`config.mk`:
```
export PLATFORM = ihp-sg13g2
export DESIGN_NAME = genius_game_controller
export DESIGN_NICKNAME = d
export VERILOG_FILES = /design/src/rtl/genius_game_controller.sv
export SDC_FILE = /design/constraint.sdc
export NUM_CORES = 1
export LEC_CHECK = 0
export BUFFER_PORTS_ARGS = -buffer_cell sg13g2_buf_2
export CAP_MARGIN = 5
export CELL_PAD_IN_SITES_DETAIL_PLACEMENT = 0
export CELL_PAD_IN_SITES_GLOBAL_PLACEMENT = 1
export CORE_ASPECT_RATIO = 1.5
export CORE_MARGIN = 17
export CORE_UTILIZATION = 49
export DETAILED_ROUTE_END_ITERATION = 6
export GPL_TIMING_DRIVEN = 1
export PLACE_DENSITY = 0.95
export SLEW_MARGIN = 25
export SYNTH_ARGS = -nofsm -noshare
export SYNTH_HDL_FRONTEND = slang
export SYNTH_SLANG_ARGS = --single-unit
export TNS_END_PERCENT = 10
```
`constraint.sdc`:
```
create_clock -name clk -period 2.55 [get_ports clk]
set_clock_uncertainty 0.05 [all_clocks]
set_input_delay 0.3825 -clock clk [delete_from_list [all_inputs] [get_ports clk]]
set_output_delay 0.3825 -clock clk [all_outputs]
set_load 0.02 [all_outputs]
```
`src/rtl/genius_game_controller.sv`:
```
// Genius (Simon) game sequencer: plays the current level's pattern prefix on three LEDs,
// then checks the player's presses against the same pattern and advances, wins or loses.
module genius_game_controller #(
  parameter int SHOW_TICKS    = 8,
  parameter int GAP_TICKS     = 4,
  parameter int TIMEOUT_TICKS = 64,
  parameter int MAX_LEVEL     = 16
) (
  input  logic       clk,
  input  logic       rst_n,
  input  logic       start,
  input  logic [2:0] btn,
  input  logic [1:0] seq_number,
  output logic [3:0] seq_index,
  output logic [2:0] led,
  output logic [4:0] level,
  output logic       busy,
  output logic       win,
  output logic       lose
);

  typedef enum logic [3:0] {
    S_IDLE, S_FETCH_SHOW, S_SHOW, S_GAP, S_FETCH_IN,
    S_WAIT_IN, S_ECHO, S_PAUSE, S_WIN, S_LOSE
  } state_e;

  localparam int TMAX_A = (SHOW_TICKS > GAP_TICKS) ? SHOW_TICKS : GAP_TICKS;
  localparam int TMAX_B = (TMAX_A > TIMEOUT_TICKS) ? TMAX_A : TIMEOUT_TICKS;
  localparam int TMAX   = (TMAX_B > 2) ? TMAX_B : 2;
  localparam int TW     = $clog2(TMAX + 1);

  localparam logic [TW-1:0] SHOW_LAST  = TW'(SHOW_TICKS - 1);
  localparam logic [TW-1:0] GAP_LAST   = TW'(GAP_TICKS - 1);
  localparam logic [TW-1:0] TO_LAST    = TW'(TIMEOUT_TICKS - 1);
  localparam logic [TW-1:0] FETCH_LAST = TW'(1);

  state_e          state_q, state_d;
  logic [TW-1:0]   timer_q, timer_d;
  logic [3:0]      idx_q, idx_d;
  logic [4:0]      level_q, level_d;
  logic [1:0]      expected_q, expected_d;
  logic            start_q;
  logic [2:0]      btn_q;

  logic            start_pulse;
  logic [2:0]      btn_rise;
  logic [2:0]      exp_led;
  logic            last_item;

  function automatic logic [2:0] decode(input logic [1:0] v);
    case (v)
      2'd0:    return 3'b001;
      2'd1:    return 3'b010;
      2'd2:    return 3'b100;
      default: return 3'b000;
    endcase
  endfunction

  assign start_pulse = start & ~start_q;
  assign btn_rise    = btn & ~btn_q;
  assign exp_led     = decode(expected_q);
  assign last_item   = (idx_q == 4'(level_q - 5'd1));

  always_ff @(posedge clk or negedge rst_n) begin
    if (!rst_n) begin
      state_q    <= S_IDLE;
      timer_q    <= '0;
      idx_q      <= '0;
      level_q    <= '0;
      expected_q <= '0;
      start_q    <= 1'b0;
      btn_q      <= '0;
    end else begin
      state_q    <= state_d;
      timer_q    <= timer_d;
      idx_q      <= idx_d;
      level_q    <= level_d;
      expected_q <= expected_d;
      start_q    <= start;
      btn_q      <= btn;
    end
  end

  // The timer restarts from 0 on every state change; each timed state leaves on its last tick.
  always_comb begin
    state_d    = state_q;
    timer_d    = timer_q + 1'b1;
    idx_d      = idx_q;
    level_d    = level_q;
    expected_d = expected_q;
    case (state_q)
      S_IDLE, S_WIN, S_LOSE: begin
        timer_d = '0;
        if (start_pulse) begin
          level_d = 5'd1;
          idx_d   = '0;
          state_d = S_FETCH_SHOW;
        end
      end
      S_FETCH_SHOW, S_FETCH_IN: begin
        if (timer_q == FETCH_LAST) begin
          timer_d    = '0;
          expected_d = seq_number;
          state_d    = (state_q == S_FETCH_SHOW) ? S_SHOW : S_WAIT_IN;
        end
      end
      S_SHOW: begin
        if (timer_q == SHOW_LAST) begin
          timer_d = '0;
          state_d = S_GAP;
        end
      end
      S_GAP: begin
        if (timer_q == GAP_LAST) begin
          timer_d = '0;
          if (last_item) begin
            idx_d   = '0;
            state_d = S_FETCH_IN;
          end else begin
            idx_d   = idx_q + 4'd1;
            state_d = S_FETCH_SHOW;
          end
        end
      end
      S_WAIT_IN: begin
        // A press on the timeout cycle still counts as a press.
        if (btn_rise != 3'b000) begin
          timer_d = '0;
          state_d = (btn_rise == exp_led && exp_led != 3'b000) ? S_ECHO : S_LOSE;
        end else if (timer_q == TO_LAST) begin
          timer_d = '0;
          state_d = S_LOSE;
        end
      end
      S_ECHO: begin
        if (timer_q == SHOW_LAST) begin
          timer_d = '0;
          if (!last_item) begin
            idx_d   = idx_q + 4'd1;
            state_d = S_FETCH_IN;
          end else if (level_q == 5'(MAX_LEVEL)) begin
            state_d = S_WIN;
          end else begin
            level_d = level_q + 5'd1;
            idx_d   = '0;
            state_d = S_PAUSE;
          end
        end
      end
      S_PAUSE: begin
        if (timer_q == GAP_LAST) begin
          timer_d = '0;
          state_d = S_FETCH_SHOW;
        end
      end
      default: begin
        timer_d = '0;
        state_d = S_IDLE;
      end
    endcase
  end

  always_comb begin
    led  = 3'b000;
    busy = 1'b1;
    win  = 1'b0;
    lose = 1'b0;
    case (state_q)
      S_IDLE:         busy = 1'b0;
      S_SHOW, S_ECHO: led  = exp_led;
      S_WIN: begin
        led  = 3'b111;
        busy = 1'b0;
        win  = 1'b1;
      end
      S_LOSE: begin
        busy = 1'b0;
        lose = 1'b1;
      end
      default: ;
    endcase
  end

  assign seq_index = idx_q;
  assign level     = level_q;

endmodule

```
==> metrics, run 1 <==
outcome=finished, final reports clean; global-route wire length before repair=9.11 mm; post-synthesis cell area=0.00313 mm^2; post-synthesis net count=221; portion of netlist area occupied by mux cells=3.48%; Worst-path clk slew=50 ps; TritonRoute pass-1 iters=4; TritonCTS clock tree=built; final setup margin=885 ps; Worst-Margin Slew=366 ps; Compound-Gate Fraction of Synth Area=14.1%; pre-CTS WS=970 ps; hold path cells=1; critical path launch point type=register; final setup fails=0; I/O pin total=23; Post-Layout Cell Count=245; Post-Syn Instances=213; largest net degree at the start of global routing=9; Metal3 WL post-DR=2.13 mm; Final period util=65.3%; post-detailed-route count of antenna-violating nets=0; post_cts resized=0; core area=0.00612 mm^2; FF-to-FF path depth=7; min Tclk post-route=1660 ps; Die X=99.2 um; Max Cap Viol=0; setup bufs post-CTS=0; initial core utilization=51.1%; critical path's largest stage delay=220 ps; vias per std cell=6.37; Top delay family on crit path=simple AND/OR/NAND/NOR gates; clock root buffer=buf_4; Die Area=0.0131 mm^2; XOR/XNOR Fraction of Synth Area=3.25%; Top Layer Used=Metal4; CP Max Fanout=7; GPL Wtd Cong=0.489; P per Cell Area=470 mW/mm^2; Initial DRC Count=118; clock sink total=26; worst-path cell chain=buf_1 -> nor2b_2 -> nand2_1 -> or2_1 -> o21ai_1 -> buf_2; gr ovfl total=0; GRT Util Overall=6.15%; FF+latch count, synth=26; Syn. warnings=1; Die Y=132 um; initial antenna violation count=0; P_leak=184 nW; share of cells above drive strength 1=15.9%; port bufs=22; max-fanout violation count=0; largest family of logic cells by synthesized area=simple AND/OR/NAND/NOR gates; DRT Metal2 WL=3.01 mm; TAP cells=0; setup_tns=0 ps; CP Buf/Inv Count=2; row cnt=25; post-synthesis simple-gate area fraction=33.5%; Final Hold Vio Count=0; final wirelength=5.34 mm; Slowest cell on crit path=dfrbpq_1; DR WL/cell=21.8 um; placed cells=238; sequential share of the synthesized area=40.7%; CTS H-Tree Depth=2; Post-DP HPWL=4.23 mm; Clock Tree Buf Depth=2; Metal4 WL post-DR=196 um; RSZ-0062 raised after global routing=no; Avg Inst Size Synth=14.7 um^2; CP Data Required Time=2120 ps; # hold bufs at CTS=0; antenna cell count=0; Clk Latency, worst-skew pair=200 ps; Achievable Freq=601 MHz; area growth from synthesis to layout=7.95%; DRC viols=0; final slew viol count=0; critical path class=reg2out; nets=253; Rel. slew slack=85.4%; CP Depth=6; Distinct cells, synth=33; Worst Path Arrival=1230 ps; TritonCTS buffer count=5; via count=1560; CP Capture Type=output pin; vias in the first global route=1554; Worst Hold Class=in2reg; VDD IR max=0.00440 V
## flip-flops by register name (all words and copies together), names as in the netlist
name / count
timer_q: 7
level: 5
seq_index: 4
state_q: 4
btn_q: 3
expected_q: 2
start_q: 1
## worst paths after layout
kind                                              from                      to  slack, ps
worst min-delay path                             start       start_q$_DFF_PN0_        230
worst max register to register    timer_q[1]$_DFF_PN0_  state_q[2]$_DFFE_PN0P_        950
worst min register to register    timer_q[6]$_DFF_PN0_    timer_q[6]$_DFF_PN0_        270
min in group asynchronous                        rst_n    timer_q[5]$_DFF_PN0_        340
max in group asynchronous                        rst_n  state_q[3]$_DFFE_PN0P_       1560
worst max-delay path            state_q[1]$_DFFE_PN0P_                  led[0]        890
## metal layers
layer   vias up  GRT usage (%)
Metal3       33           8.66
Metal4        0              0
Metal2      702           16.7
Metal1      825              -
Metal5        -              0
## worst register-to-register path, stage delays in order (launching register included)
cell and delay [ps]:
dfrbpq_1 260, and3_2 190, nand4_1 150, or2_2 180, a221oi_1 170, o21ai_1 220, nand2b_1 150, o21ai_1 100
## cells by family after synthesis
logic type,count (synthesis)
muxes,6
and+or+nand+nor,113
AOI/OAI and AO/OA,46
xor gates and xnor gates,7
buffers and inverters,15
DFF,26
## power by group
part	switching, W	internal, W
registers	0.0000746	0.000674
logic	0.000393	0.000283
clock network	0.0000871	0.0000749
total	0.000555	0.00103
## cell type report
type | count | area, um^2
clock inverters | 2 | 10.9
clock buffers | 5 | 72.6
fillers | 365 | 2750
repair buffers | 31 | 265
multi-input cells | 172 | 1700
inverters | 9 | 54.4
flip-flops and latches | 26 | 1270
## synthesized netlist by cell type
cell type,n,area share [%]
o21ai_1,29,8.4
dfrbpq_1,26,41
nand2_1,24,5.6
nor2_1,21,4.9
nand2b_1,10,2.9
a21oi_1,9,2.6
nor2b_1,9,2.6
inv_1,8,1.4
nand3_1,8,2.3
nor3_1,7,2.0
mux2_1,6,3.5
nor4_1,6,2.1
and2_1,5,1.5
a22oi_1,4,1.4
nand3b_1,4,1.6
nand4_1,4,1.4
xnor2_1,4,1.9
buf_4,3,1.4
nor2b_2,3,1.2
nor4_2,3,2.1
or2_1,3,0.87
xor2_1,3,1.4
a21o_1,2,0.81
and3_1,2,0.81
buf_8,2,1.5
a21oi_2,1,0.46
a221oi_1,1,0.46
and3_2,1,0.41
buf_2,1,0.29
inv_4,1,0.35
nor2_2,1,0.35
nor3_2,1,0.52
or2_2,1,0.35
## placed cells by master (no fill, tap or decap)
| cell | instances |
|---|---|
| o21ai_1 | 29 |
| dfrbpq_1 | 26 |
| nand2_1 | 24 |
| buf_2 | 22 |
| nor2_1 | 21 |
| nand2b_1 | 10 |
| inv_1 | 10 |
| a21oi_1 | 9 |
| nor2b_1 | 9 |
| buf_1 | 9 |
| nand3_1 | 8 |
| nor3_1 | 7 |
| mux2_1 | 6 |
| nor4_1 | 6 |
| and2_1 | 5 |
| buf_4 | 5 |
| nand3b_1 | 4 |
| xnor2_1 | 4 |
| nand4_1 | 4 |
| a22oi_1 | 4 |
| xor2_1 | 3 |
| nor4_2 | 3 |
| nor2b_2 | 3 |
| or2_1 | 3 |
| and3_1 | 2 |
| a21o_1 | 2 |
| inv_4 | 1 |
| and3_2 | 1 |
| nor3_2 | 1 |
| or2_2 | 1 |
| a21oi_2 | 1 |
| a221oi_1 | 1 |
| nor2_2 | 1 |
## through the flow
| step | instance area [um^2] | hold WS, ps | util, % | power, W |
|---|---|---|---|---|
| floorplan | 3130 | 234 | - | 0.00130 |
| global placement | 3290 | 247 | 53.8 | 0.00143 |
| detailed placement | 3290 | 252 | 53.8 | 0.00143 |
| CTS | 3380 | 218 | 55.1 | 0.00160 |
| global route | 3380 | 206 | 55.1 | 0.00170 |
| finish | 3380 | 227 | 55.1 | 0.00159 |
(Power assumes the default switching activity.)
==> run 2: changes to the inputs <==
--- a/config.mk
+++ b/config.mk
@@ -11,10 +11,10 @@
 export CELL_PAD_IN_SITES_GLOBAL_PLACEMENT = 1
 export CORE_ASPECT_RATIO = 1.5
 export CORE_MARGIN = 17
-export CORE_UTILIZATION = 49
+export CORE_UTILIZATION = 46
 export DETAILED_ROUTE_END_ITERATION = 6
 export GPL_TIMING_DRIVEN = 1
-export PLACE_DENSITY = 0.95
+export PLACE_DENSITY = 0.9
 export SLEW_MARGIN = 25
 export SYNTH_ARGS = -nofsm -noshare
 export SYNTH_HDL_FRONTEND = slang
==> constraint.sdc (replaced) <==
create_clock -name clk -period 1.6 [get_ports clk]
set_clock_uncertainty 0.05 [all_clocks]
set_input_delay 0.24 -clock clk [delete_from_list [all_inputs] [get_ports clk]]
set_output_delay 0.24 -clock clk [all_outputs]
set_load 0.02 [all_outputs]
==> run 2 against run 1 <==
Core utilization shrank 1.8 points. Critical endpoint is now level[4]$_DFFE_PN0P_. Critical path type is now reg2reg. Via count grew 2.6%. Sequential power grew 60%. Hold slack lost 150 ps. Critical path depth grew 1. Combinational power grew 79%. Sequential share of layout area shrank 1.2 points. Clock-buffer cell count is the same. Highest routed layer unchanged.
==> metrics, run 2 (synthesis gave the netlist of run 1 again) <==
Initial DRC Count=106; CP Buf/Inv Count=0; Die Y=135 um; Comb power frac=45.1%; DR WL/cell=22.5 um; P per Cell Area=765 mW/mm^2; TritonCTS buffer count=5; P_leak=202 nW; Rel. slew slack=89.4%; Metal4 GRT Util=0%; area growth from synthesis to layout=11.8%; row cnt=26; critical path's largest stage delay=260 ps; most frequent cells in the layout=o21ai_1 (29), nand2_1 (24), dfrbpq_1 (24); origin of the worst setup path=level[3]$_DFFE_PN0P_; Hold Crit Start=start; final slew viol count=0; routing usage on Metal2=19.0%; net switching power=0.000937 W; CP Data Required Time=1640 ps; cell mode on critical path=a21o_1; critical path launch point type=register; antenna cell count=0; gr ovfl total=0; r2r startpoint=level[3]$_DFFE_PN0P_; final setup fails=0; Sequential Power Share=44.9%; Achievable Freq=672 MHz; largest net degree at the start of global routing=9; Worst-Margin Slew=266 ps; VDD IR max=0.00777 V; port bufs=22; TAP cells=0; RSZ-0062 raised after global routing=yes; switching share of power=35.0%; # hold bufs at CTS=0; clock sink total=26; via count=1600; I/O pin total=23; total power=0.00268 W; global-route wire length before repair=9.67 mm; TritonRoute pass-1 iters=4; Worst-path clk slew=50 ps; outcome=finished, final reports clean; Internal=0.00174 W; commonest non-fill, non-tap cell in the layout=o21ai_1; CP Max Fanout=6; post-detailed-route count of antenna-violating nets=0; worst-path cell chain=xor2_1 -> xnor2_1 -> a22oi_1 -> nor4_2 -> o21ai_1 -> a21o_1 -> a21o_1; clock power share=9.9%; min Tclk post-route=1490 ps; Die Area=0.0137 mm^2; vias per std cell=6.20; clock root buffer=buf_4; nets=266; share of cells above drive strength 1=16.7%; critical path class=reg2reg; Clk Latency, worst-skew pair=200 ps; Post-Layout Cell Count=258; fillers=406; DRC viols=0; Max Cap Viol=0; number of flip-flops in the largest register=7; initial antenna violation count=0; Worst Path Arrival=1530 ps; Die X=101 um; CP Capture Type=register; vias in the first global route=1601; max-fanout violation count=0; Slowest cell on crit path=dfrbpq_1; initial core utilization=47.7%; GRT Util Overall=6.31%; Worst Hold Class=in2reg; most used routing layer in global routing=Metal2; Top delay family on crit path=compound AO/OA/AOI/OAI gates; final wirelength=5.81 mm; CTS H-Tree Depth=2; Metal3 Usage GRT=8.04%; Clock Tree Buf Depth=2; Final Hold Vio Count=0; largest register by flop count=timer_q; placed cells=248; Final period util=93.0%; TritonCTS clock tree=built; GPL Wtd Cong=0.489; core area=0.00656 mm^2; Post-DP HPWL=4.65 mm
==> run 2: cell count changes in the layout (fill, tap and decap cells not counted), sizes merged <==
cell | before | now
buf | 36 | 49
==> run 2: final timing paths <==
path                                             end  slack [ps]  cells after the start
max in group asynchronous   seq_index[0]$_DFFE_PN0P_         960                      2
setup / recovery                level[4]$_DFFE_PN0P_         110                      7
min in group asynchronous  expected_q[1]$_DFFE_PN0P_         240                      1
hold / removal                     start_q$_DFF_PN0_          80                      1
hold reg to reg                 timer_q[6]$_DFF_PN0_         280                      2
setup reg to reg                level[4]$_DFFE_PN0P_         110                      7
==> run 2: metrics by stage <==
stage	hold WS (ps)	setup WS [ps]	setup TNS (ps)	utilization, %	instance area [um^2]
floorplan	222	158	0	-	3130
global placement	267	135	0	51.3	3370
CTS	78.4	80.3	0	52.6	3450
detailed placement	268	97.8	0	51.3	3370
finish	81.2	112	0	53.3	3500
global route	72.1	-22.5	-22.5	53.3	3500
==> run 2: worst reg2reg max path, stage by stage, from the launching register on <==
cell	delay, ps
dfrbpq_1	260
xor2_1	180
xnor2_1	120
a22oi_1	130
nor4_2	190
o21ai_1	190
a21o_1	150
a21o_1	120
==> run 2: layout make-up <==
class	instances	area (um^2)	share of cell area, %
clock buffer	5	72.6	2.07
clock inverter	2	10.9	0.311
inverter	9	54.4	1.56
multi-input combinational	172	1700	48.6
sequential	26	1280	36.5
timing repair buffer	44	383	10.9
==> run 2: power groups by stage <==
stage	sequential [W]	combinational [W]	clock (W)
6_report	0.00120	0.00121	0.000266
5_1_grt	0.00122	0.00135	0.000295
4_1_cts	0.00120	0.00112	0.000272
3_5_place_dp	0.00121	0.00112	0
3_3_place_gp	0.00121	0.00111	0
2_1_floorplan	0.00118	0.000900	0
==> run 2: what timing repair did <==
item	CTS	global route
setup endpoints to repair	0	8
endpoints found under the hold margin	0	0
resized for setup	0	2
setup buffers	0	3
==> run 2: metal layers <==
metal,wire length (um),vias to the layer above
Metal5,0,-
Metal4,137,0
Metal3,2210,23
Metal1,-,851
Metal2,3460,726
==> run 3: changes to the inputs <==
--- a/config.mk
+++ b/config.mk
@@ -11,11 +11,11 @@
 export CELL_PAD_IN_SITES_GLOBAL_PLACEMENT = 1
 export CORE_ASPECT_RATIO = 1.5
 export CORE_MARGIN = 17
-export CORE_UTILIZATION = 46
+export CORE_UTILIZATION = 47
+export CTS_BUF_LIST = sg13g2_buf_4
 export DETAILED_ROUTE_END_ITERATION = 6
 export GPL_TIMING_DRIVEN = 1
-export PLACE_DENSITY = 0.9
-export SLEW_MARGIN = 25
+export PLACE_DENSITY = 0.94
 export SYNTH_ARGS = -nofsm -noshare
 export SYNTH_HDL_FRONTEND = slang
 export SYNTH_SLANG_ARGS = --single-unit
==> run 3 against run 2 <==
Register-to-register slack worse by 40 ps. Non-clock buffer count up 3. Core utilization up 3.0 points. Maximum frequency down 2.9%. Total power up 0.78%. Final area up 0.83%. Via count up 2.6%. Largest power group unchanged.
==> metrics, run 3 (synthesis gave the netlist of run 1 again) <==
final slew viol count=0; FF/Latch Area=0.00128 mm^2; final setup fails=0; TritonCTS buffer count=5; Post-DP HPWL=4.60 mm; port bufs=22; Placed Instance Area=0.00339 mm^2; post-detailed-route count of antenna-violating nets=0; critical path class=reg2reg; Comb power frac=45.8%; outcome=finished, final reports clean; Max Cap Viol=0; Worst Path Arrival=1560 ps; Post-Layout Cell Count=261; placed cells=252; commonest non-fill, non-tap cell in the layout=o21ai_1; min Tclk post-route=1530 ps; critical path's largest stage delay=230 ps; antenna cell count=0; Sequential Power Share=44.4%; Slowest cell on crit path=dfrbpq_1; GPL Wtd Cong=0.481; CTS H-Tree Depth=2; DR WL/cell=22.8 um; Worst-Margin Slew=255 ps; core area=0.00626 mm^2; vias per std cell=6.29; TritonRoute pass-1 iters=4; largest net degree at the start of global routing=9; share of cells above drive strength 1=16.5%; post-route cell area=0.00353 mm^2; DRT Metal2 WL=3.18 mm; GRT Util Overall=6.29%; critical path launch point type=register; via count=1642; area occupied by multi-input gates=0.00172 mm^2; Metal4 WL post-DR=389 um; Die Y=134 um; clock root buffer=buf_4; Die X=101 um; Clk Latency, worst-skew pair=190 ps; vias in the first global route=1566; worst-path cell chain=and3_2 -> nand4_1 -> or2_2 -> a221oi_1 -> o21ai_1 -> buf_8 -> nor4_2 -> nand2b_1; FF-to-FF path depth=8; P_leak=184 nW; final wirelength=5.95 mm; nets=269; Final Hold Vio Count=0; gr ovfl total=0; CP Max Fanout=6; initial core utilization=50.0%; max-fanout violation count=0; Metal3 WL post-DR=2.38 mm; hold path cells=1; largest register by flop count=timer_q; DRC viols=0; net switching power=0.000952 W; RSZ-0062 raised after global routing=no; Worst Hold Class=in2reg; switching share of power=35.3%; TritonCTS clock tree=built; Core Util, Final=56.3%; area growth from synthesis to layout=12.8%; Final period util=95.8%; Rel. slew slack=89.8%; VDD IR max=0.00714 V; Die Area=0.0135 mm^2; Clock Tree Buf Depth=2; I/O pin total=23; Initial DRC Count=217; most frequent cells in the layout=o21ai_1 (29), dfrbpq_1 (25), nand2_1 (24), buf_1 (24), buf_2 (22); row cnt=25; total power=0.00270 W; initial antenna violation count=0; Achievable Freq=653 MHz; Worst-path clk slew=50 ps; Internal=0.00174 W; number of flip-flops in the largest register=7; clock sink total=26; clock power share=9.8%; P per Cell Area=765 mW/mm^2; TAP cells=0; fillers=373; global-route wire length before repair=9.48 mm; CP Data Required Time=1630 ps; CP Capture Type=register; setup_tns=0 ps
run 3: final timing paths:
check / from / end / slack, ps
worst min-delay path: start / start_q$_DFF_PN0_ / 90
max in group asynchronous: rst_n / state_q[2]$_DFFE_PN0P_ / 1000
worst max-delay path: timer_q[2]$_DFF_PN0_ / state_q[0]$_DFFE_PN0P_ / 70
worst max register to register: timer_q[2]$_DFF_PN0_ / state_q[0]$_DFFE_PN0P_ / 70
min in group asynchronous: rst_n / timer_q[6]$_DFF_PN0_ / 220
worst min register to register: timer_q[6]$_DFF_PN0_ / timer_q[6]$_DFF_PN0_ / 280
run 3: routing by layer:
layer,GRT usage [%],up-vias,part of all wire [%]
Metal1,-,857,-
Metal5,0,-,0
Metal3,8.99,59,40
Metal2,16.9,726,53
Metal4,0,0,6.5
run 3: area by class of cell:
type,instances,area share (%)
clock buffers,5,2.06
clock inverters,2,0.309
inverters,9,1.54
multi-input cells,172,48.7
flip-flops and latches,26,36.2
repair buffers,47,11.3
run 3: timing repair:
item / CTS / global route
setup buffers: 0 / 2
endpoints found under the hold margin: 0 / 0
hold buffers: 0 / 0
endpoints found under the setup margin: 0 / 5
gates resized for setup: 0 / 3
run 3: stage by stage:
step / hold slack, ps / setup slack, ps
2_1_floorplan: 222 / 158
3_3_place_gp: 270 / 126
3_5_place_dp: 268 / 85.2
4_1_cts: 77.2 / 81.7
5_1_grt: 69.7 / 11.1
6_report: 85.7 / 67.5
run 3: power by group through the flow:
stage | clock network [W] | registers, W | logic (W)
finish | 0.000265 | 0.00120 | 0.00123
CTS | 0.000274 | 0.00120 | 0.00115
global route | 0.000299 | 0.00121 | 0.00135
detailed placement | 0 | 0.00121 | 0.00114
floorplan | 0 | 0.00118 | 0.000900
global placement | 0 | 0.00121 | 0.00113
run 3: critical path, delay by kind of cell, from the launching register on:
kind	cells	cell delay (ps)
buf+inv	1	110
compound gates	2	300
simple gates	5	720
flops	1	230
